Note: the PDK is modified. The flow below ran on ASAP7 with modified .lib files, in which the cells' delays, pin capacitances and power were randomly rescaled. The results are therefore not those of the original ASAP7. The other PDK files (.lef, .gds, wire RC) are unchanged.

**config.mk**
```make
export PLATFORM = asap7
export DESIGN_NAME = xncn_accum_recip_flat
export DESIGN_NICKNAME = d
export VERILOG_FILES = /design/src/rtl/xncn_accum_recip_if.sv /design/src/rtl/xncn_accum_recip.sv /design/src/flat_wrapper.sv
export SDC_FILE = /design/constraint.sdc
export NUM_CORES = 1
export LEC_CHECK = 0
export BUFFER_PORTS_ARGS = -buffer_cell BUFx2_ASAP7_75t_R
export CORE_UTILIZATION = 56
export CORNER = WC
export DETAILED_ROUTE_END_ITERATION = 10
export PLACE_DENSITY = 0.81
export SLEW_MARGIN = 0
export SYNTH_ARGS = -nofsm -noshare
export SYNTH_HDL_FRONTEND = slang
export SYNTH_SLANG_ARGS = --single-unit
export WC_NLDM_LIB_FILES = /design/modified/asap7sc7p5t_AO_RVT_SS_nldm_211120.lib /design/modified/asap7sc7p5t_INVBUF_RVT_SS_nldm_220122.lib /design/modified/asap7sc7p5t_OA_RVT_SS_nldm_211120.lib /design/modified/asap7sc7p5t_SIMPLE_RVT_SS_nldm_211120.lib /design/modified/asap7sc7p5t_SEQ_RVT_SS_nldm_220123.lib
```
**constraint.sdc**
```tcl
# times in ps, capacitances in fF
create_clock -name clk -period 1200 [get_ports clk]
set_clock_uncertainty 5 [all_clocks]
set_input_delay 240 -clock clk [delete_from_list [all_inputs] [get_ports clk]]
set_output_delay 240 -clock clk [all_outputs]
set_load 0.5 [all_outputs]
```
**src/rtl/xncn_accum_recip_if.sv**
```systemverilog
// ---------------------------------------------------------------------------
// xncn_accum_recip_if
// Handshake bundle between the Xn*Cn accumulator / 1/N generator and its
// neighbours.
//   Upstream side   : in_valid, in_ready, in_x, in_c, in_last
//   Downstream side : out_valid, out_ready, xncn, onebyn, sat, frame_ovf
// Modports:
//   slave  - the xncn_accum_recip block itself
//   master - the environment driving pairs and consuming results
// Parameters: XW sample width, CW coefficient width.
// ---------------------------------------------------------------------------
interface xncn_accum_recip_if #(
    parameter int XW = 8,
    parameter int CW = 8
);
    logic          in_valid;
    logic          in_ready;
    logic [XW-1:0] in_x;
    logic [CW-1:0] in_c;
    logic          in_last;
    logic          out_valid;
    logic          out_ready;
    logic [15:0]   xncn;
    logic [16:0]   onebyn;
    logic          sat;
    logic          frame_ovf;

    modport slave (
        input  in_valid, in_x, in_c, in_last, out_ready,
        output in_ready, out_valid, xncn, onebyn, sat, frame_ovf
    );

    modport master (
        output in_valid, in_x, in_c, in_last, out_ready,
        input  in_ready, out_valid, xncn, onebyn, sat, frame_ovf
    );
endinterface

```
**src/rtl/xncn_accum_recip.sv**
```systemverilog
// ---------------------------------------------------------------------------
// xncn_accum_recip
// Feeder for the 1/N scaling multiplier of the OCR feature path. Accumulates
// Xn*Cn over one frame of N pairs, then produces the saturated 16-bit sum and
// the reciprocal 1/N (17 bits, 16 fractional bits) using a sequential
// restoring divider, and offers both downstream with valid/ready.
//
// Ports:
//   clk    - system clock, rising edge
//   rst_n  - synchronous active-low reset
//   bus    - xncn_accum_recip_if.slave:
//              in_valid/in_ready/in_x/in_c/in_last  pair input
//              out_valid/out_ready                  result handshake
//              xncn      saturated frame sum
//              onebyn    reciprocal of the frame length
//              sat       sum exceeded 16'hFFFF
//              frame_ovf frame closed at the counter limit
//
// Build option:
//   ROUND_RECIP_EN - when defined, onebyn is rounded to nearest (ties up)
//                    instead of truncated.
//
// Timing: the result appears 18 edges after the edge accepting the closing
// pair (17 quotient-bit iterations plus one edge to publish the result).
// ---------------------------------------------------------------------------
module xncn_accum_recip #(
    parameter int XW = 8,
    parameter int CW = 8,
    parameter int NW = 10
) (
    input  logic               clk,
    input  logic               rst_n,
    xncn_accum_recip_if.slave  bus
);

    localparam int AW = XW + CW + NW;   // wide enough that the sum never wraps
    localparam int DW = 17;             // dividend / quotient width

    typedef enum logic [1:0] {
        ACCUM = 2'd0,
        DIV   = 2'd1,
        HOLD  = 2'd2
    } state_t;

    state_t          state;
    logic [AW-1:0]   acc;
    logic [NW-1:0]   count;
    logic [NW-1:0]   n_lat;
    logic [NW-1:0]   rem;
    logic [DW-1:0]   dvd;
    logic [DW-1:0]   quo;
    logic [4:0]      step;
    logic [15:0]     xncn_div;
    logic            sat_div;
    logic            ovf_div;

    logic            in_ready_r;
    logic            out_valid_r;
    logic [15:0]     xncn_r;
    logic [16:0]     onebyn_r;
    logic            sat_r;
    logic            ovf_r;

    logic            accept;
    logic [AW-1:0]   prod;
    logic [AW-1:0]   acc_sum;
    logic [NW-1:0]   cnt_inc;
    logic            close;
    logic [DW-1:0]   dvd_init;
    logic [NW:0]     rem_sh;
    logic [NW:0]     rem_sub;
    logic            q_bit;

    function automatic logic [15:0] sat16(input logic [AW-1:0] a);
        return (a > AW'(16'hFFFF)) ? 16'hFFFF : a[15:0];
    endfunction

    function automatic logic [16:0] clamp_recip(input logic [DW-1:0] q);
        return (q > 17'h10000) ? 17'h10000 : q;
    endfunction

    assign accept  = bus.in_valid & in_ready_r;
    assign prod    = AW'(bus.in_x) * AW'(bus.in_c);
    assign acc_sum = acc + prod;
    assign cnt_inc = count + 1'b1;
    // Frame closes on in_last or when the counter hits its all-ones limit.
    assign close   = bus.in_last | (cnt_inc == {NW{1'b1}});

    // 65536 + floor(N/2) stays below 2^17 for any N < 2^NW (NW <= 16), so
    // both variants share the same 17-iteration divider.
`ifdef ROUND_RECIP_EN
    assign dvd_init = 17'h10000 + DW'(cnt_inc >> 1);
`else
    assign dvd_init = 17'h10000;
`endif

    // One restoring step. rem < N, so the shifted partial remainder fits
    // NW+1 bits and the top bit of the difference is the borrow.
    assign rem_sh  = {rem, dvd[DW-1]};
    assign rem_sub = rem_sh - {1'b0, n_lat};
    assign q_bit   = ~rem_sub[NW];

    always_ff @(posedge clk) begin
        if (!rst_n) begin
            state       <= ACCUM;
            acc         <= '0;
            count       <= '0;
            n_lat       <= '0;
            rem         <= '0;
            dvd         <= '0;
            quo         <= '0;
            step        <= '0;
            xncn_div    <= '0;
            sat_div     <= 1'b0;
            ovf_div     <= 1'b0;
            in_ready_r  <= 1'b1;
            out_valid_r <= 1'b0;
            xncn_r      <= '0;
            onebyn_r    <= '0;
            sat_r       <= 1'b0;
            ovf_r       <= 1'b0;
        end else begin
            case (state)
                ACCUM: begin
                    if (accept) begin
                        acc   <= acc_sum;
                        count <= cnt_inc;
                        if (close) begin
                            state      <= DIV;
                            in_ready_r <= 1'b0;
                            n_lat      <= cnt_inc;
                            xncn_div   <= sat16(acc_sum);
                            sat_div    <= (acc_sum > AW'(16'hFFFF));
                            ovf_div    <= ~bus.in_last;
                            rem        <= '0;
                            dvd        <= dvd_init;
                            quo        <= '0;
                            step       <= '0;
                        end
                    end
                end

                // ---- divider: steps 0..16 iterate, step 17 publishes ----
                DIV: begin
                    if (step == 5'(DW)) begin
                        state       <= HOLD;
                        out_valid_r <= 1'b1;
                        xncn_r      <= xncn_div;
                        onebyn_r    <= clamp_recip(quo);
                        sat_r       <= sat_div;
                        ovf_r       <= ovf_div;
                    end else begin
                        rem  <= q_bit ? rem_sub[NW-1:0] : rem_sh[NW-1:0];
                        dvd  <= {dvd[DW-2:0], 1'b0};
                        quo  <= {quo[DW-2:0], q_bit};
                        step <= step + 1'b1;
                    end
                end

                HOLD: begin
                    if (bus.out_ready) begin
                        state       <= ACCUM;
                        out_valid_r <= 1'b0;
                        in_ready_r  <= 1'b1;
                        acc         <= '0;
                        count       <= '0;
                    end
                end

                default: begin
                    state       <= ACCUM;
                    in_ready_r  <= 1'b1;
                    out_valid_r <= 1'b0;
                end
            endcase
        end
    end

    assign bus.in_ready  = in_ready_r;
    assign bus.out_valid = out_valid_r;
    assign bus.xncn      = xncn_r;
    assign bus.onebyn    = onebyn_r;
    assign bus.sat       = sat_r;
    assign bus.frame_ovf = ovf_r;

endmodule

```
**src/flat_wrapper.sv**
```systemverilog
// flat-port wrapper written by rule: the top's interface ports become plain ports
module xncn_accum_recip_flat 
#(
    parameter int XW = 8,
    parameter int CW = 8,
    parameter int NW = 10
)
  (clk, rst_n, bus_in_valid, bus_in_x, bus_in_c, bus_in_last, bus_out_ready, bus_in_ready, bus_out_valid, bus_xncn, bus_onebyn, bus_sat, bus_frame_ovf);
  xncn_accum_recip_if #(.XW(XW), .CW(CW)) bus_i ();
  input  logic clk;
  input  logic rst_n;
  input wire logic [$bits(bus_i.in_valid)-1:0] bus_in_valid;
  input wire logic [$bits(bus_i.in_x)-1:0] bus_in_x;
  input wire logic [$bits(bus_i.in_c)-1:0] bus_in_c;
  input wire logic [$bits(bus_i.in_last)-1:0] bus_in_last;
  input wire logic [$bits(bus_i.out_ready)-1:0] bus_out_ready;
  output wire logic [$bits(bus_i.in_ready)-1:0] bus_in_ready;
  output wire logic [$bits(bus_i.out_valid)-1:0] bus_out_valid;
  output wire logic [$bits(bus_i.xncn)-1:0] bus_xncn;
  output wire logic [$bits(bus_i.onebyn)-1:0] bus_onebyn;
  output wire logic [$bits(bus_i.sat)-1:0] bus_sat;
  output wire logic [$bits(bus_i.frame_ovf)-1:0] bus_frame_ovf;
  assign bus_i.in_valid = bus_in_valid;
  assign bus_i.in_x = bus_in_x;
  assign bus_i.in_c = bus_in_c;
  assign bus_i.in_last = bus_in_last;
  assign bus_i.out_ready = bus_out_ready;
  assign bus_in_ready = bus_i.in_ready;
  assign bus_out_valid = bus_i.out_valid;
  assign bus_xncn = bus_i.xncn;
  assign bus_onebyn = bus_i.onebyn;
  assign bus_sat = bus_i.sat;
  assign bus_frame_ovf = bus_i.frame_ovf;
  xncn_accum_recip #(.XW(XW), .CW(CW), .NW(NW)) u_core (.clk(clk), .rst_n(rst_n), .bus(bus_i));
endmodule
```
**asap7_excerpts/config.mk**
```make
# Some lines of asap7/config.mk
# The design's config.mk overrides what is set with ?=.
export DONT_USE_CELLS          = *x1p*_ASAP7* *xp*_ASAP7*
export DONT_USE_CELLS          += SDF* ICG*
export IO_PLACER_H             ?= M4
export IO_PLACER_V             ?= M5
export PLACE_DENSITY ?= 0.60
export MIN_ROUTING_LAYER       ?= M2
export MIN_CLK_ROUTING_LAYER   ?= M4
export MAX_ROUTING_LAYER       ?= M7
```
**asap7_excerpts/tech.lef**
```lef
# Some lines of asap7/lef/asap7_tech_1x_201209.lef
LAYER M2
  TYPE ROUTING ;
  DIRECTION HORIZONTAL ;
  WIDTH 0.018 ;
  PITCH 0.045 0.036 ;
END M2
LAYER M3
  TYPE ROUTING ;
  DIRECTION VERTICAL ;
  PITCH 0.036 ;
  WIDTH 0.018 ;
END M3
LAYER M4
  TYPE ROUTING ;
  DIRECTION HORIZONTAL ;
  PITCH 0.048 ;
  WIDTH 0.024 ;
END M4
LAYER M5
  TYPE ROUTING ;
  DIRECTION VERTICAL ;
  PITCH 0.048 ;
  WIDTH 0.024 ;
END M5
LAYER M6
  TYPE ROUTING ;
  DIRECTION HORIZONTAL ;
  PITCH 0.064 ;
  WIDTH 0.032 ;
END M6
LAYER M7
  TYPE ROUTING ;
  DIRECTION VERTICAL ;
  PITCH 0.064 ;
  WIDTH 0.032 ;
  TYPE ROUTING ;
  DIRECTION VERTICAL ;
END M7
# Some lines of asap7/lef/asap7sc7p5t_28_R_1x_220121a.lef
SITE asap7sc7p5t
  CLASS CORE ;
  SIZE 0.054 BY 0.270 ;
END asap7sc7p5t
```
**asap7_excerpts/setRC.tcl**
```tcl
# Some lines of asap7/setRC.tcl
# Resistance in kohm and capacitance in fF, per um of wire. Final timing uses extracted values instead.
set_layer_rc -layer M2 -resistance 4.62311E-02 -capacitance 1.84542E-01
set_layer_rc -layer M3 -resistance 3.63251E-02 -capacitance 1.53955E-01
set_layer_rc -layer M4 -resistance 2.03083E-02 -capacitance 1.89434E-01
set_layer_rc -layer M5 -resistance 1.93005E-02 -capacitance 1.71593E-01
set_layer_rc -layer M6 -resistance 1.18619E-02 -capacitance 1.76146E-01
set_layer_rc -layer M7 -resistance 1.25311E-02 -capacitance 1.47030E-01
set_wire_rc -signal -resistance 3.23151E-02 -capacitance 1.73323E-01
set_wire_rc -clock -resistance 5.13971E-02 -capacitance 1.44549E-01
```
**asap7_excerpts/modified/cells.lib**
```liberty
/* modified .lib (not the original values) */
/* An excerpt, not the whole library; the values are the modified ones that the flow read. Cells:
   for some kinds of gate, the type with the most total area after synthesis of run 1. It also
   covers part of the worst setup path after layout of run 1. Delay tables are given for some arcs
   of that path, cut to the rows and columns near its slews and loads. Where several tables fit an
   arc's edges, the slowest sets its delay; tables that set no delay on this path are left out.
   Further tables are examples, with their first few index points only. Units and nominal
   conditions, the same in each file, are given once. Other cells, attributes and tables are
   omitted. */
/* /design/modified/asap7sc7p5t_AO_RVT_SS_nldm_211120.lib (modified) */
library (asap7sc7p5t_AO_RVT_SS_nldm_211120) {
  delay_model : table_lookup;
  capacitive_load_unit (1,ff);
  leakage_power_unit : "1pW";
  time_unit : "1ps";
  voltage_unit : "1V";
  nom_voltage : 0.63;
  lu_table_template (delay_template_7x7_x1) {
    variable_1 : input_net_transition;
    variable_2 : total_output_net_capacitance;
  }
  cell (AO21x1_ASAP7_75t_R) {
    area : 0.08748;
    leakage_power () {
      value : 909.475;
    }
    pin (Y) {
      direction : output;
      function : "(A1 * A2) + (B)";
      timing () {
        related_pin : "A1";
        timing_sense : positive_unate;
        timing_type : combinational;
        cell_rise (delay_template_7x7_x1) {
          index_1 ("5, 10");
          index_2 ("0.72, 1.44");
          values ( \
            "20.6055, 24.9903", \
            "21.66, 26.0473" \
          );
        }
      }
    }
    pin (A1) {
      direction : input;
      capacitance : 0.648278;
    }
    pin (A2) {
      direction : input;
      capacitance : 0.665598;
    }
    pin (B) {
      direction : input;
      capacitance : 0.666718;
    }
  }
}
/* /design/modified/asap7sc7p5t_INVBUF_RVT_SS_nldm_220122.lib (modified) */
library (asap7sc7p5t_INVBUF_RVT_SS_nldm_211120) {
  lu_table_template (delay_template_7x7_x1) {
    variable_1 : input_net_transition;
    variable_2 : total_output_net_capacitance;
  }
  cell (BUFx2_ASAP7_75t_R) {
    area : 0.0729;
    leakage_power () {
      value : 1150.4;
    }
    pin (Y) {
      direction : output;
      function : "A";
      timing () {
        related_pin : "A";
        timing_sense : positive_unate;
        timing_type : combinational;
        cell_fall (delay_template_7x7_x1) {
          index_1 ("5, 10, 20, 40");
          index_2 ("1.44, 2.88, 5.76, 11.52");
          values ( \
            "22.1522, 25.8698, 32.1895, 43.7589", \
            "23.4738, 27.1795, 33.5082, 45.0893", \
            "26.3667, 30.0856, 36.4058, 48.0074", \
            "31.9914, 35.7164, 42.0114, 53.4927" \
          );
        }
      }
    }
    pin (A) {
      direction : input;
      capacitance : 0.633125;
    }
  }
  cell (INVx1_ASAP7_75t_R) {
    area : 0.04374;
    leakage_power () {
      value : 523.297;
    }
    pin (Y) {
      direction : output;
      function : "!A";
      timing () {
        related_pin : "A";
        timing_sense : negative_unate;
        timing_type : combinational;
        cell_fall (delay_template_7x7_x1) {
          index_1 ("40, 80, 160, 320");
          index_2 ("0.72, 1.44, 2.88");
          values ( \
            "14.0111, 18.3561, 24.9009", \
            "18.8952, 25.1588, 34.3417", \
            "25.5693, 34.2184, 46.8721", \
            "34.2244, 46.4099, 64.1888" \
          );
        }
      }
    }
    pin (A) {
      direction : input;
      capacitance : 0.706095;
    }
  }
}
/* /design/modified/asap7sc7p5t_OA_RVT_SS_nldm_211120.lib (modified) */
library (asap7sc7p5t_OA_RVT_SS_nldm_211120) {
  lu_table_template (delay_template_7x7_x1) {
    variable_1 : input_net_transition;
    variable_2 : total_output_net_capacitance;
  }
  cell (OA21x2_ASAP7_75t_R) {
    area : 0.10206;
    leakage_power () {
      value : 1921.67;
    }
    pin (Y) {
      direction : output;
      function : "(A1 * B) + (A2 * B)";
      timing () {
        related_pin : "A1";
        timing_sense : positive_unate;
        timing_type : combinational;
        cell_fall (delay_template_7x7_x1) {
          index_1 ("20, 40, 80");
          index_2 ("1.44, 2.88");
          values ( \
            "43.0787, 48.8107", \
            "48.2047, 53.8989", \
            "56.5272, 62.5443" \
          );
        }
      }
    }
    pin (A1) {
      direction : input;
      capacitance : 0.661776;
    }
    pin (A2) {
      direction : input;
      capacitance : 0.700372;
    }
    pin (B) {
      direction : input;
      capacitance : 0.685774;
    }
  }
}
/* /design/modified/asap7sc7p5t_SIMPLE_RVT_SS_nldm_211120.lib (modified) */
library (asap7sc7p5t_SIMPLE_RVT_SS_nldm_211120) {
  lu_table_template (delay_template_7x7_x1) {
    variable_1 : input_net_transition;
    variable_2 : total_output_net_capacitance;
  }
  power_lut_template (power_template_7x7_x1) {
    variable_1 : input_transition_time;
    variable_2 : total_output_net_capacitance;
  }
  cell (AND2x2_ASAP7_75t_R) {
    area : 0.08748;
    leakage_power () {
      value : 1987.44;
    }
    pin (Y) {
      direction : output;
      function : "(A * B)";
    }
    pin (A) {
      direction : input;
      capacitance : 0.55937;
    }
    pin (B) {
      direction : input;
      capacitance : 0.612985;
    }
  }
  cell (AND3x4_ASAP7_75t_R) {
    area : 0.20412;
    pin (Y) {
      direction : output;
      function : "(A * B * C)";
      timing () {
        related_pin : "A";
        timing_sense : positive_unate;
        timing_type : combinational;
        cell_fall (delay_template_7x7_x1) {
          index_1 ("20, 40");
          index_2 ("2.88, 5.76, 11.52");
          values ( \
            "43.2057, 48.7815, 57.9387", \
            "51.1681, 56.7242, 65.7601" \
          );
        }
      }
    }
    pin (A) {
      direction : input;
      capacitance : 1.16206;
    }
    pin (B) {
      direction : input;
      capacitance : 1.10955;
    }
    pin (C) {
      direction : input;
      capacitance : 1.14938;
    }
  }
  cell (FAx1_ASAP7_75t_R) {
    area : 0.20412;
    leakage_power () {
      value : 1896.89;
    }
    pin (CON) {
      direction : output;
      function : "(!A * !B) + (!A * !CI) + (!B * !CI)";
      internal_power () {
        related_pin : "CI";
        when : "(!A * B)";
        rise_power (power_template_7x7_x1) {
          index_1 ("5, 10, 20");
          index_2 ("0.72, 1.44");
          values ( \
            "0.162391, 0.162969", \
            "0.161401, 0.1624", \
            "0.158886, 0.160131" \
          );
        }
      }
    }
    pin (SN) {
      direction : output;
      function : "(A * B * !CI) + (A * !B * CI) + (!A * B * CI) + (!A * !B * !CI)";
    }
    pin (A) {
      direction : input;
      capacitance : 2.10177;
    }
    pin (B) {
      direction : input;
      capacitance : 2.29971;
    }
    pin (CI) {
      direction : input;
      capacitance : 1.74512;
    }
  }
  cell (MAJx2_ASAP7_75t_R) {
    area : 0.13122;
    pin (Y) {
      direction : output;
      function : "(A * B) + (A * C) + (B * C)";
      timing () {
        related_pin : "B";
        timing_sense : positive_unate;
        timing_type : combinational;
        when : "(A * !C)";
        cell_fall (delay_template_7x7_x1) {
          index_1 ("10, 20, 40");
          index_2 ("1.44, 2.88");
          values ( \
            "38.7044, 43.3816", \
            "40.8657, 45.5579", \
            "45.9849, 50.7496" \
          );
        }
      }
    }
    pin (A) {
      direction : input;
      capacitance : 0.69485;
    }
    pin (B) {
      direction : input;
      capacitance : 1.30779;
    }
    pin (C) {
      direction : input;
      capacitance : 1.10328;
    }
  }
  cell (NAND2x1_ASAP7_75t_R) {
    area : 0.08748;
    leakage_power () {
      value : 989.303;
    }
    pin (Y) {
      direction : output;
      function : "(!A) + (!B)";
    }
    pin (A) {
      direction : input;
      capacitance : 1.13763;
    }
    pin (B) {
      direction : input;
      capacitance : 1.13707;
    }
  }
  cell (NAND2x2_ASAP7_75t_R) {
    area : 0.1458;
    pin (Y) {
      direction : output;
      function : "(!A) + (!B)";
      timing () {
        related_pin : "B";
        timing_sense : negative_unate;
        timing_type : combinational;
        cell_rise (delay_template_7x7_x1) {
          index_1 ("10, 20");
          index_2 ("1.44, 2.88");
          values ( \
            "11.1016, 14.9666", \
            "13.811, 17.5469" \
          );
        }
      }
    }
    pin (A) {
      direction : input;
      capacitance : 2.2032;
    }
    pin (B) {
      direction : input;
      capacitance : 2.35047;
    }
  }
  cell (NOR2x1_ASAP7_75t_R) {
    area : 0.08748;
    leakage_power () {
      value : 703.316;
    }
    pin (Y) {
      direction : output;
      function : "(!A * !B)";
      timing () {
        related_pin : "A";
        timing_sense : negative_unate;
        timing_type : combinational;
        cell_rise (delay_template_7x7_x1) {
          index_1 ("5, 10");
          index_2 ("0.72, 1.44, 2.88");
          values ( \
            "10.598, 14.132, 21.1231", \
            "11.8384, 15.3987, 22.4184" \
          );
        }
      }
    }
    pin (A) {
      direction : input;
      capacitance : 1.26928;
    }
    pin (B) {
      direction : input;
      capacitance : 1.29013;
    }
  }
  cell (OR3x1_ASAP7_75t_R) {
    area : 0.08748;
    leakage_power () {
      value : 1153.67;
    }
    pin (Y) {
      direction : output;
      function : "(A) + (B) + (C)";
    }
    pin (A) {
      direction : input;
      capacitance : 0.724916;
    }
    pin (B) {
      direction : input;
      capacitance : 0.674392;
    }
    pin (C) {
      direction : input;
      capacitance : 0.67508;
    }
  }
  cell (OR5x1_ASAP7_75t_R) {
    area : 0.11664;
    pin (Y) {
      direction : output;
      function : "(A) + (B) + (C) + (D) + (E)";
      timing () {
        related_pin : "A";
        timing_sense : positive_unate;
        timing_type : combinational;
        cell_fall (delay_template_7x7_x1) {
          index_1 ("20, 40");
          index_2 ("0.72, 1.44, 2.88");
          values ( \
            "36.4859, 40.7354, 47.4628", \
            "39.0009, 43.2399, 49.956" \
          );
        }
      }
    }
    pin (A) {
      direction : input;
      capacitance : 0.637637;
    }
    pin (B) {
      direction : input;
      capacitance : 0.573855;
    }
    pin (C) {
      direction : input;
      capacitance : 0.571816;
    }
    pin (D) {
      direction : input;
      capacitance : 0.573506;
    }
    pin (E) {
      direction : input;
      capacitance : 0.622604;
    }
  }
  cell (XNOR2x2_ASAP7_75t_R) {
    area : 0.16038;
    leakage_power () {
      value : 2164.77;
    }
    pin (Y) {
      direction : output;
      function : "(A * B) + (!A * !B)";
      internal_power () {
        related_pin : "B";
        when : "!A";
        rise_power (power_template_7x7_x1) {
          index_1 ("5, 10, 20");
          index_2 ("1.44, 2.88");
          values ( \
            "0.265679, 0.26947", \
            "0.263248, 0.266959", \
            "0.26085, 0.264582" \
          );
        }
      }
    }
    pin (A) {
      direction : input;
      capacitance : 0.956322;
    }
    pin (B) {
      direction : input;
      capacitance : 0.910318;
    }
  }
  cell (XOR2x2_ASAP7_75t_R) {
    area : 0.16038;
    pin (Y) {
      direction : output;
      function : "(A * !B) + (!A * B)";
      timing () {
        related_pin : "B";
        timing_sense : negative_unate;
        timing_type : combinational;
        when : "A";
        cell_rise (delay_template_7x7_x1) {
          index_1 ("80, 160");
          index_2 ("1.44, 2.88");
          values ( \
            "55.8704, 60.6317", \
            "67.0771, 71.8924" \
          );
        }
      }
    }
    pin (A) {
      direction : input;
      capacitance : 0.89809;
    }
    pin (B) {
      direction : input;
      capacitance : 0.955225;
    }
  }
}
/* /design/modified/asap7sc7p5t_SEQ_RVT_SS_nldm_220123.lib (modified) */
library (asap7sc7p5t_SEQ_RVT_SS_nldm_220123) {
  lu_table_template (delay_template_7x7) {
    variable_1 : input_net_transition;
    variable_2 : total_output_net_capacitance;
  }
  power_lut_template (passive_power_template_7x1) {
    variable_1 : input_transition_time;
  }
  cell (DFFHQNx1_ASAP7_75t_R) {
    area : 0.2916;
    leakage_power () {
      value : 2959.35;
    }
    pin (QN) {
      direction : output;
      function : "IQN";
      timing () {
        related_pin : "CLK";
        timing_sense : non_unate;
        timing_type : rising_edge;
        cell_rise (delay_template_7x7) {
          index_1 ("5, 10, 20");
          index_2 ("0.72, 1.44, 2.88");
          values ( \
            "50.9812, 56.6357, 65.8946", \
            "52.3184, 57.969, 67.2323", \
            "55.0417, 60.6887, 69.9486" \
          );
        }
      }
    }
    pin (CLK) {
      direction : input;
      capacitance : 0.522566;
      internal_power () {
        when : "(!D * !QN)";
        fall_power (passive_power_template_7x1) {
          index_1 ("5, 10, 20");
          values ( \
            "0.374581, 0.372835, 0.369435" \
          );
        }
      }
    }
    pin (D) {
      direction : input;
      capacitance : 0.613929;
    }
    ff (IQN,IQNN) {
      clocked_on : "CLK";
      next_state : "!D";
    }
  }
}
```
Results with the modified .lib:
# Cells and area after synthesis of run 1, for the excerpt's cell types
[synth_cells_by_type]
columns = ["cell", "count", "total_area_um2"]
rows = [
  ["DFFHQNx1", 136, 39.658],
  ["FAx1", 49, 10.002],
  ["XNOR2x2", 53, 8.500],
  ["NAND2x1", 94, 8.223],
  ["INVx1", 181, 7.917],
  ["AND2x2", 86, 7.523],
  ["OA21x2", 64, 6.532],
  ["NOR2x1", 60, 5.249],
  ["BUFx2", 64, 4.666],
  ["OR3x1", 44, 3.849],
  ["XOR2x2", 18, 2.887],
  ["AO21x1", 31, 2.712],
  ["MAJx2", 19, 2.493],
  ["OR5x1", 11, 1.283],
  ["AND3x4", 1, 0.204],
  ["types not in the excerpt (29)", 259, 30.326],
  ["all cells", 1170, 142.024],
]

# Slew, load and delay along the final worst setup path of run 1
# With extracted wires. A load is pins plus wire; the timer also models wire resistance, so a delay can differ from the table's value at that load.
[layout_launch]
path_type = "input-to-reg"
port_arrival_ps = 240.0
[layout_arcs]
columns = ["cell", "arc", "edge_in_out", "input_wire_delay_ps", "in_slew_ps", "load_cap_fF", "cell_delay_ps", "t_out_ps"]
rows = [
  ["BUFx2", "A -> Y", "fall -> fall", 0.0, 0.1, 1.97, 22.2, 262.2],
  ["BUFx2", "A -> Y", "fall -> fall", 0.1, 14.2, 7.56, 37.9, 300.2],
  ["BUFx2", "A -> Y", "fall -> fall", 1.2, 37.7, 2.53, 34.0, 335.3],
  ["NAND2x2", "B -> Y", "fall -> rise", 0.3, 16.7, 2.31, 15.1, 350.8],
  ["FAx1", "A -> SN", "rise -> fall", 0.2, 23.9, 2.26, 94.2, 445.2],
  ["FAx1", "A -> SN", "fall -> fall", 0.2, 95.9, 1.82, 97.7, 543.1],
  ["XOR2x2", "B -> Y", "fall -> rise", 0.1, 80.2, 2.26, 58.5, 601.8],
  ["FAx1", "A -> SN", "rise -> fall", 0.2, 21.8, 3.32, 120.2, 722.2],
  ["FAx1", "B -> CON", "fall -> rise", 0.5, 137.6, 1.93, 72.4, 795.2],
  ["INVx1", "A -> Y", "rise -> fall", 0.1, 93.2, 1.44, 26.6, 821.9],
  ["MAJx2", "B -> Y", "fall -> fall", 0.1, 28.5, 2.05, 45.0, 867.0],
  ["OA21x2", "A1 -> Y", "fall -> fall", 0.2, 20.4, 1.67, 44.0, 911.2],
  ["OR3x1", "C -> Y", "fall -> fall", 0.2, 20.5, 2.91, 36.5, 947.8],
  ["AND3x4", "A -> Y", "fall -> fall", 0.4, 24.9, 2.49, 44.3, 992.5],
  ["OA222x2", "C2 -> Y", "fall -> fall", 0.4, 18.9, 2.29, 59.9, 1052.8],
  ["OR5x1", "A -> Y", "fall -> fall", 0.3, 28.1, 0.77, 37.8, 1090.8],
  ["OR5x2", "C -> Y", "fall -> fall", 0.1, 15.7, 12.88, 76.6, 1167.5],
  ["OA211x2", "B -> Y", "fall -> fall", 1.9, 58.7, 0.67, 73.9, 1243.3],
]
[layout_capture]
arrival_time_ps = 1243.3
t_required_ps = 1280.8
slack_ps = 37.5

Results with the modified .lib:
==> impl_metrics.json, run 1 <==
{
  "status": "finished clean",
  "drt_first_iter_violations": 226,
  "multiInputGateArea_sq_um": 89.5,
  "finalNonFillerCells": 1364,
  "slew_viol_final": 0,
  "diodes": 0,
  "synth_cells": 1170,
  "wl_um": 2540,
  "wl_m4_um": 202,
  "cts_resized": 0,
  "grt_max_degree": 74,
  "wl_per_cell_um": 1.86,
  "utilization_pct": 62.2,
  "grt_usage_pct": 9.70,
  "die_y_um": 17.9,
  "maxCapViolCount": 0,
  "grt_pass1_vias": 9245,
  "area_growth_pct": 8.84,
  "root_buffer": "BUFx4",
  "die_w_um": 17.9,
  "ir_drop_v": 0.00243,
  "setup_slack_ps": 37.5,
  "synth_cell_types": 44,
  "final_cell_mix": "INVx1, DFFHQNx1, BUFx2",
  "start_util_pct": 57.1,
  "overflow": 0,
  "p_leak_uw": 1.48,
  "fmax_ghz": 0.860,
  "cts_tree": "built",
  "seq_area_sq_um": 39.7,
  "worstPathArrival_ps": 1243,
  "ctsHoldBuffers": 0,
  "numCtsBuffers": 17,
  "drc": 0,
  "portBuffers": 57,
  "syn_area_sq_um": 142,
  "clkSinkCount": 136,
  "core-area_sq_um": 249,
  "cts.clk_slew.worst_paths_ps": 19,
  "drive_gt1_share_pct": 37.8,
  "ys_seq_area_share_pct": 27.9,
  "finalHoldViolations": 0,
  "dieArea_sq_um": 321,
  "place_congestion": 0.614,
  "final_antenna_net_count": 0,
  "cts_buffer_depth": 2,
  "syn_nets": 1240,
  "post_cts.repair.setup_buffers": 0,
  "hold_class": "reg -> reg",
  "grt_pass1_wl_um": 4230,
  "ios": 58,
  "h-tree-depth": 4,
  "dp_hpwl_um": 1880,
  "worst_pin_slew_ps": 258,
  "rsz0062_at_grt": "false",
  "setup_viol": 0,
  "cp-start-kind": "primary input",
  "final_nets": 1305,
  "end_kind": "flip-flop",
  "avgSynthCellArea_sq_um": 0.121,
  "fin_setup_tns_ps": 0,
  "crit_fanout": 17,
  "crit_required_ps": 1281,
  "period_share_pct": 96.9,
  "min_period_ps": 1163,
  "relSlewSlack_pct": 19.5,
  "clk_latency_ps": 105,
  "fillers": 1209,
  "ys_ff_latch": 136,
  "layout_commonest_cell": "INVx1",
  "wl_m3_um": 1310,
  "wirelength_m2_um": 962,
  "placedCellCount": 1332,
  "yosysWarnings": 1,
  "criticalPathCategory": "in -> reg",
  "place_ws_ps": -55.2,
  "vias_per_cell": 7.36,
  "drt_first_pass_iters": 4,
  "placement_rows": 58,
  "async_reset_ff_share_pct": 0,
  "ys.flop_type": "DFFHQNx1",
  "powerDensity_nw_per_um2": 3050,
  "vias": 10000
}
[Yosys cell counts (all sizes together) (15+ instances only)]
cell,instances,area share (%)
XOR2,18,2.0
INV,181,5.6
OR2,18,1.1
AND2,86,5.3
AO32,15,1.2
OR3,44,2.7
NAND2,94,5.8
NOR2,60,3.7
XNOR2,54,6.1
DFFHQN,136,28
OA21,64,4.6
AOI21,19,1.6
BUF,68,3.6
MAJ,19,1.8
AO22,19,1.8
OA211,50,4.1
FA,49,7.0
AND3,51,3.2
AO21,31,1.9
[critical path, stage by stage]
cell and delay (ps):
BUFx2 22, BUFx2 38, BUFx2 34, NAND2x2 15
FAx1 94, FAx1 98, XOR2x2 59, FAx1 120
FAx1 72, INVx1 27, MAJx2 45, OA21x2 44
OR3x1 36, AND3x4 44, OA222x2 60, OR5x1 38
OR5x2 77, OA211x2 74
[flip-flops by register name (all words and copies together) (netlist names), 2 cells and up]
name               flops
u_core.xncn_div       16
u_core.state           2
u_core.bus.xncn       16
u_core.bus.onebyn     17
u_core.quo            17
u_core.acc            26
u_core.count          10
u_core.step            5
u_core.n_lat          10
u_core.rem            10
[path summary, 6_finish.rpt]
check / from / to / slack (ps) / cells after the start
setup / recovery: bus_in_x[5] / u_core.sat_div$_SDFFE_PN0P_ / 37 / 18
hold / removal: u_core.acc[24]$_SDFFE_PN0P_ / u_core.acc[24]$_SDFFE_PN0P_ / 79 / 2
setup reg to reg: u_core.acc[5]$_SDFFE_PN0P_ / u_core.sat_div$_SDFFE_PN0P_ / 215 / 14
hold reg to reg: u_core.acc[24]$_SDFFE_PN0P_ / u_core.acc[24]$_SDFFE_PN0P_ / 79 / 2
[kinds of logic (layout without fill, tap and decap cells)]
group,Yosys count,after routing,share of synthesized area (%)
AND/OR/NAND/NOR,399,399,25.6
buffers and inverters,249,327,9.21
AO/OA/AOI/OAI,246,246,20.3
flip-flops,136,136,27.9
XOR/XNOR,72,72,8.14
adder cells (fa/ha/maj),68,68,8.80
[layer usage]
layer | up-vias | global-route usage [%] | part of all wire [%]
M3 | 511 | 20.3 | 52
M2 | 5536 | 22.6 | 38
M1 | 3919 | - | -
M4 | 74 | 2.15 | 7.9
M5 | 0 | 2.06 | 2.5
M7 | - | 0 | 0
M6 | 0 | 0 | 0
[area by class of cell]
type,instances,share of cell area [%]
Clock buffer,21,2.60
Clock inverter,11,1.06
Inverter,181,5.13
Multi-Input combinational cell,785,57.9
Sequential cell,136,25.7
Tap cell,116,2.19
Timing Repair Buffer,114,5.44
[through the flow]
step / power, uW / hold slack (ps) / instance area, sq um
after floorplan: 346 / 70.0 / 143
after global placement: 380 / 76.2 / 149
after detailed placement: 383 / 75.7 / 149
after CTS: 471 / 78.3 / 155
after global routing: 489 / 83.5 / 155
final: 471 / 79.4 / 155
[power by group]
| group | switching [uW] | internal (uW) |
|---|---|---|
| clock | 52.7 | 36.9 |
| combinational | 163 | 111 |
| sequential | 7.40 | 98.4 |
No activity file was read; power rests on OpenSTA's default activity.
==> inputs of run 2 (changes only) <==
ABC_AREA = 1   (was unset)
SETUP_SLACK_MARGIN = 10.0   (was unset)
Results with the modified .lib:
==> impl_metrics.json, run 2 <==
{
  "fin_setup_tns_ps": 0,
  "layout_commonest_cell": "INVx1",
  "seq_area_sq_um": 39.7,
  "core-area_sq_um": 238,
  "clk_latency_ps": 106,
  "synth.most_common_cell": "INVx1",
  "fillers": 1233,
  "avgSynthCellArea_sq_um": 0.119,
  "die_w_um": 17.5,
  "ctsHoldBuffers": 0,
  "worst_pin_slew_ps": 241,
  "vias": 8569,
  "vias_per_cell": 6.67,
  "power.internal_uw": 238,
  "largest_reg_flops": 26,
  "ys_seq_area_share_pct": 29.6,
  "criticalPathCategory": "in -> reg",
  "p_comb_share_pct": 58.4,
  "worstPathArrival_ps": 1138,
  "final_antenna_net_count": 0,
  "ys_ff_latch": 136,
  "numCtsBuffers": 17,
  "synth_top_area_share_pct": 29.6,
  "cts_resized": 0,
  "grt_max_degree": 49,
  "min_period_ps": 1056,
  "ir_drop_v": 0.00143,
  "drive_gt1_share_pct": 25.0,
  "place_congestion": 0.566,
  "clkPwrFrac_pct": 18.4,
  "ios": 58,
  "syn_nets": 1200,
  "cts_tree": "built",
  "maxCapViolCount": 0,
  "p_seq_share_pct": 23.2,
  "area_growth_pct": 6.09,
  "multiInputGateArea_sq_um": 78.7,
  "placedCellCount": 1252,
  "drt_first_pass_iters": 4,
  "regMostFlops": "u_core.acc",
  "placement_rows": 57,
  "final_nets": 1227,
  "p_leak_uw": 1.30,
  "final_cell_mix": "INVx1, DFFHQNx1, NAND2x1",
  "dp_hpwl_um": 1680,
  "hold_class": "reg -> reg",
  "powerDensity_nw_per_um2": 3360,
  "grt_pass1_wl_um": 3640,
  "finalHoldViolations": 0,
  "wl_um": 2140,
  "end_kind": "flip-flop",
  "rsz0062_at_grt": "false",
  "p_sw_share_pct": 50.0,
  "relSlewSlack_pct": 24.7,
  "h-tree-depth": 4,
  "drc": 0,
  "synth_cells": 1130,
  "overflow": 0,
  "crit_fanout": 17,
  "post_cts.repair.setup_buffers": 0,
  "finalNonFillerCells": 1284,
  "switching_power_uw": 239,
  "synth_top_area_cell": "DFFHQNx1",
  "grt_usage_pct": 8.94,
  "async_reset_ff_share_pct": 0,
  "grt_pass1_vias": 8075,
  "clkSinkCount": 136,
  "synth_area_leaders": "DFFHQNx1, INVx1, XOR2x2, FAx1, NAND2x1",
  "yosysWarnings": 1,
  "ys.flop_type": "DFFHQNx1",
  "start_util_pct": 56.4,
  "period_share_pct": 88.0,
  "dieArea_sq_um": 305,
  "root_buffer": "BUFx4",
  "crit_required_ps": 1282,
  "cts_buffer_depth": 2,
  "synth_cell_types": 40,
  "drt_first_iter_violations": 152,
  "synth_top_cells_by_count": "INVx1, DFFHQNx1, NAND2x1",
  "status": "finished clean",
  "cts.clk_slew.worst_paths_ps": 19,
  "setup_viol": 0,
  "slew_viol_final": 0,
  "portBuffers": 57,
  "cp-start-kind": "primary input",
  "wl_per_cell_um": 1.66,
  "fmax_ghz": 0.947,
  "diodes": 0,
  "die_y_um": 17.5,
  "syn_area_sq_um": 134
}
==> run 2: cells by family (layout without fill, tap and decap cells) <==
logic type	count (synthesis)	count (layout)	synth area share, %
and+or+nand+nor	307	307	20.8
adders and majority gates	52	52	7.75
xor gates and xnor gates	73	73	8.74
DFF	136	136	29.6
buffers and inverters	300	340	11.8
AOI/OAI and AO/OA	262	262	21.4
==> run 2: routing by layer <==
metal	track usage [%]	routed length, um
M6	0	0
M5	1.89	35
M7	0	0
M2	20.5	835
M4	2.07	152
M3	18.9	1110
==> run 2: through the flow <==
step	hold WS, ps	utilization [%]	total power [uW]	cell area (sq um)	worst slack, ps
3_5_place_dp	55.4	57.7	394	137	44.7
3_3_place_gp	54.2	57.7	390	137	71.6
4_1_cts	55.4	59.9	480	142	141
5_1_grt	56.4	59.9	498	142	108
2_1_floorplan	52.9	-	372	134	99.3
6_report	54.7	59.9	478	142	144
==> run 2: cell type report <==
class | count | share of cell area, %
multi-input cells | 694 | 55.3
flip-flops and latches | 136 | 27.9
well taps | 114 | 2.34
inverters | 245 | 7.60
clock inverters | 9 | 0.543
clock buffers | 23 | 3.10
repair buffers | 63 | 3.23
==> run 2: power by group through the flow <==
| stage | Sequential, uW | Combinational [uW] | Clock (uW) |
|---|---|---|---|
| finish | 111 | 280 | 87.9 |
| floorplan | 112 | 260 | 0 |
| CTS | 111 | 280 | 88.6 |
| global placement | 114 | 276 | 0 |
| global route | 112 | 294 | 91.9 |
| detailed placement | 114 | 280 | 0 |
==> run 2: path summary, 6_finish.rpt <==
kind | from | end | slack, ps | cells after the start
worst max-delay path | bus_in_c[0] | u_core.xncn_div[2]$_SDFFE_PN0P_ | 144 | 21
worst min-delay path | u_core.ovf_div$_SDFFE_PN0P_ | u_core.ovf_div$_SDFFE_PN0P_ | 55 | 1
worst max register to register | u_core.acc[4]$_SDFFE_PN0P_ | u_core.xncn_div[2]$_SDFFE_PN0P_ | 278 | 19
worst min register to register | u_core.ovf_div$_SDFFE_PN0P_ | u_core.ovf_div$_SDFFE_PN0P_ | 55 | 1
==> run 2: worst max-delay path, stage by stage <==
cell and delay (ps):
BUFx2 43, NAND2x1 27, FAx1 78, INVx1 23, FAx1 96, NAND2x1 33
INVx1 20, FAx1 141, FAx1 75, NAND2x1 23, AOI21x1 30, NAND2x1 17
NAND2x1 24, AOI21x1 23, OR3x1 40, AOI21x1 18, XOR2x2 35, OR4x1 31
OR2x2 25, NOR2x2 58, AOI21x1 27
==> inputs of run 3 (changes only) <==
ABC_AREA = unset   (was 1)
SLEW_MARGIN = 15   (was 0)
Results with the modified .lib:
==> impl_metrics.json, run 3 (synthesis results as in run 1) <==
{
  "status": "finished clean",
  "wl_m3_um": 1300,
  "ir_drop_v": 0.00149,
  "clkSinkCount": 136,
  "slowest_delay_ps": 152,
  "end_kind": "flip-flop",
  "setup_viol": 0,
  "cp.depth": 19,
  "whs_path_depth": 2,
  "wirelength_m2_um": 931,
  "use_m4_pct": 2.00,
  "grt_pass1_vias": 9217,
  "crit_required_ps": 1281,
  "final_antenna_net_count": 0,
  "cpMaxStageDelayCell": "FAx1",
  "clk_latency_ps": 106,
  "worstSetupStartpoint": "bus_in_c[7]",
  "fillers": 1245,
  "criticalPathCategory": "in -> reg",
  "finalHoldViolations": 0,
  "cts_tree": "built",
  "min_period_ps": 1141,
  "use_m3_pct": 20.3,
  "wl_um": 2490,
  "post_cts.repair.setup_buffers": 0,
  "vias_per_cell": 7.22,
  "hold_start": "u_core.acc[24]$_SDFFE_PN0P_",
  "path_buf_inv": 4,
  "grt_max_degree": 55,
  "largest_reg_flops": 26,
  "ios": 58,
  "start_util_pct": 57.1,
  "grt_usage_pct": 9.64,
  "h-tree-depth": 4,
  "layout_commonest_cell": "INVx1",
  "drc": 0,
  "p_leak_uw": 1.49,
  "drt_first_iter_violations": 281,
  "fmax_ghz": 0.877,
  "grt-busiest-layer": "M2",
  "wl_m4_um": 204,
  "powerDensity_nw_per_um2": 3030,
  "root_buffer": "BUFx4",
  "die_w_um": 17.9,
  "final_cell_mix": "INVx1, DFFHQNx1, BUFx2",
  "period_share_pct": 95.1,
  "ctsHoldBuffers": 0,
  "grt_pass1_wl_um": 4200,
  "overflow": 0,
  "multiInputGateArea_sq_um": 89.5,
  "dp_hpwl_um": 1890,
  "crit_top_cell": "FAx1",
  "place_congestion": 0.606,
  "reg2reg_from": "u_core.acc[8]$_SDFFE_PN0P_",
  "drt_first_pass_iters": 7,
  "rsz0062_at_grt": "false",
  "drive_gt1_share_pct": 38.3,
  "cp_cell_sequence": "BUFx2, BUFx3, AND2x2, XNOR2x2, XNOR2x2, FAx1, INVx1, FAx1, INVx1, FAx1, NAND2x1, AND5x1, AO221x1, AO21x1, AOI211x1, OA33x2, OR5x1, OR5x2, OA211x2",
  "area_growth_pct": 9.26,
  "final_nets": 1314,
  "numCtsBuffers": 17,
  "fin_total_pwr_uw": 470,
  "worst_pin_slew_ps": 250,
  "hold_class": "reg -> reg",
  "placement_rows": 58,
  "dieArea_sq_um": 321,
  "vias": 9914,
  "worstPathArrival_ps": 1221,
  "maxCapViolCount": 0,
  "portBuffers": 57,
  "relSlewSlack_pct": 21.8,
  "die_y_um": 17.9,
  "timing.hold.ws_ps": 78.6,
  "reg2reg_depth": 17,
  "wl_per_cell_um": 1.81,
  "diodes": 0,
  "crit_fanout": 17,
  "cp-start-kind": "primary input",
  "cts_buffer_depth": 2,
  "grt_use_m2_pct": 22.5,
  "slew_viol_final": 0,
  "seq_area_sq_um": 39.7,
  "cts_resized": 0,
  "cts.clk_slew.worst_paths_ps": 21,
  "regMostFlops": "u_core.acc",
  "crit_family": "simple AND/OR/NAND/NOR gates",
  "core-area_sq_um": 249
}
## run 3: path summary, 6_finish.rpt
check	slack, ps	to
max	59	u_core.sat_div$_SDFFE_PN0P_
min	79	u_core.acc[24]$_SDFFE_PN0P_
max reg2reg	213	u_core.sat_div$_SDFFE_PN0P_
min reg2reg	79	u_core.acc[24]$_SDFFE_PN0P_
## run 3: stage by stage
| stage | setup TNS, ps | area [sq um] | cells | util, % | worst slack (ps) |
|---|---|---|---|---|---|
| finish | 0 | 155 | 1373 | 62.4 | 59.4 |
| floorplan | -78.8 | 143 | 1170 | - | -7.98 |
| global placement | -282 | 150 | 1341 | 60.2 | -26.8 |
| detailed placement | -437 | 150 | 1341 | 60.2 | -35.6 |
| CTS | 0 | 155 | 1373 | 62.4 | 60.6 |
| global route | 0 | 155 | 1373 | 62.4 | 24.2 |
## run 3: routing by layer
metal  share of wire [%]  up-vias
M7                     0        -
M6                     0        0
M5                   2.0        0
M4                   8.2       64
M3                    52      500
M2                    37     5415
M1                     -     3935
## run 3: layout make-up
| cell class | instances | share of cell area [%] |
|---|---|---|
| Multi-Input combinational cell | 785 | 57.7 |
| Timing Repair Buffer | 123 | 5.96 |
| Clock inverter | 15 | 1.32 |
| Sequential cell | 136 | 25.6 |
| Tap cell | 116 | 2.18 |
| Clock buffer | 17 | 2.17 |
| Inverter | 181 | 5.11 |
## run 3: worst reg2reg max path, stage delays in order, from the launching register on
cell      delay [ps]
DFFHQNx1          56
INVx1             25
AND3x1            56
NOR2x1            24
FAx1              59
INVx1             24
FAx1              56
INVx1             24
FAx1             152
NAND2x1           49
AND5x1            73
AO221x1           37
AO21x1            39
AOI211x1          35
OA33x2            66
OR5x1             40
OR5x2             77
OA211x2           78
## run 3: power breakdown
| group | leakage [uW] | total [uW] | internal, uW | switching (uW) |
|---|---|---|---|---|
| clock network | 0.0600 | 88.4 | 33.6 | 54.7 |
| logic | 1.10 | 275 | 112 | 163 |
| registers | 0.329 | 106 | 98.4 | 7.46 |
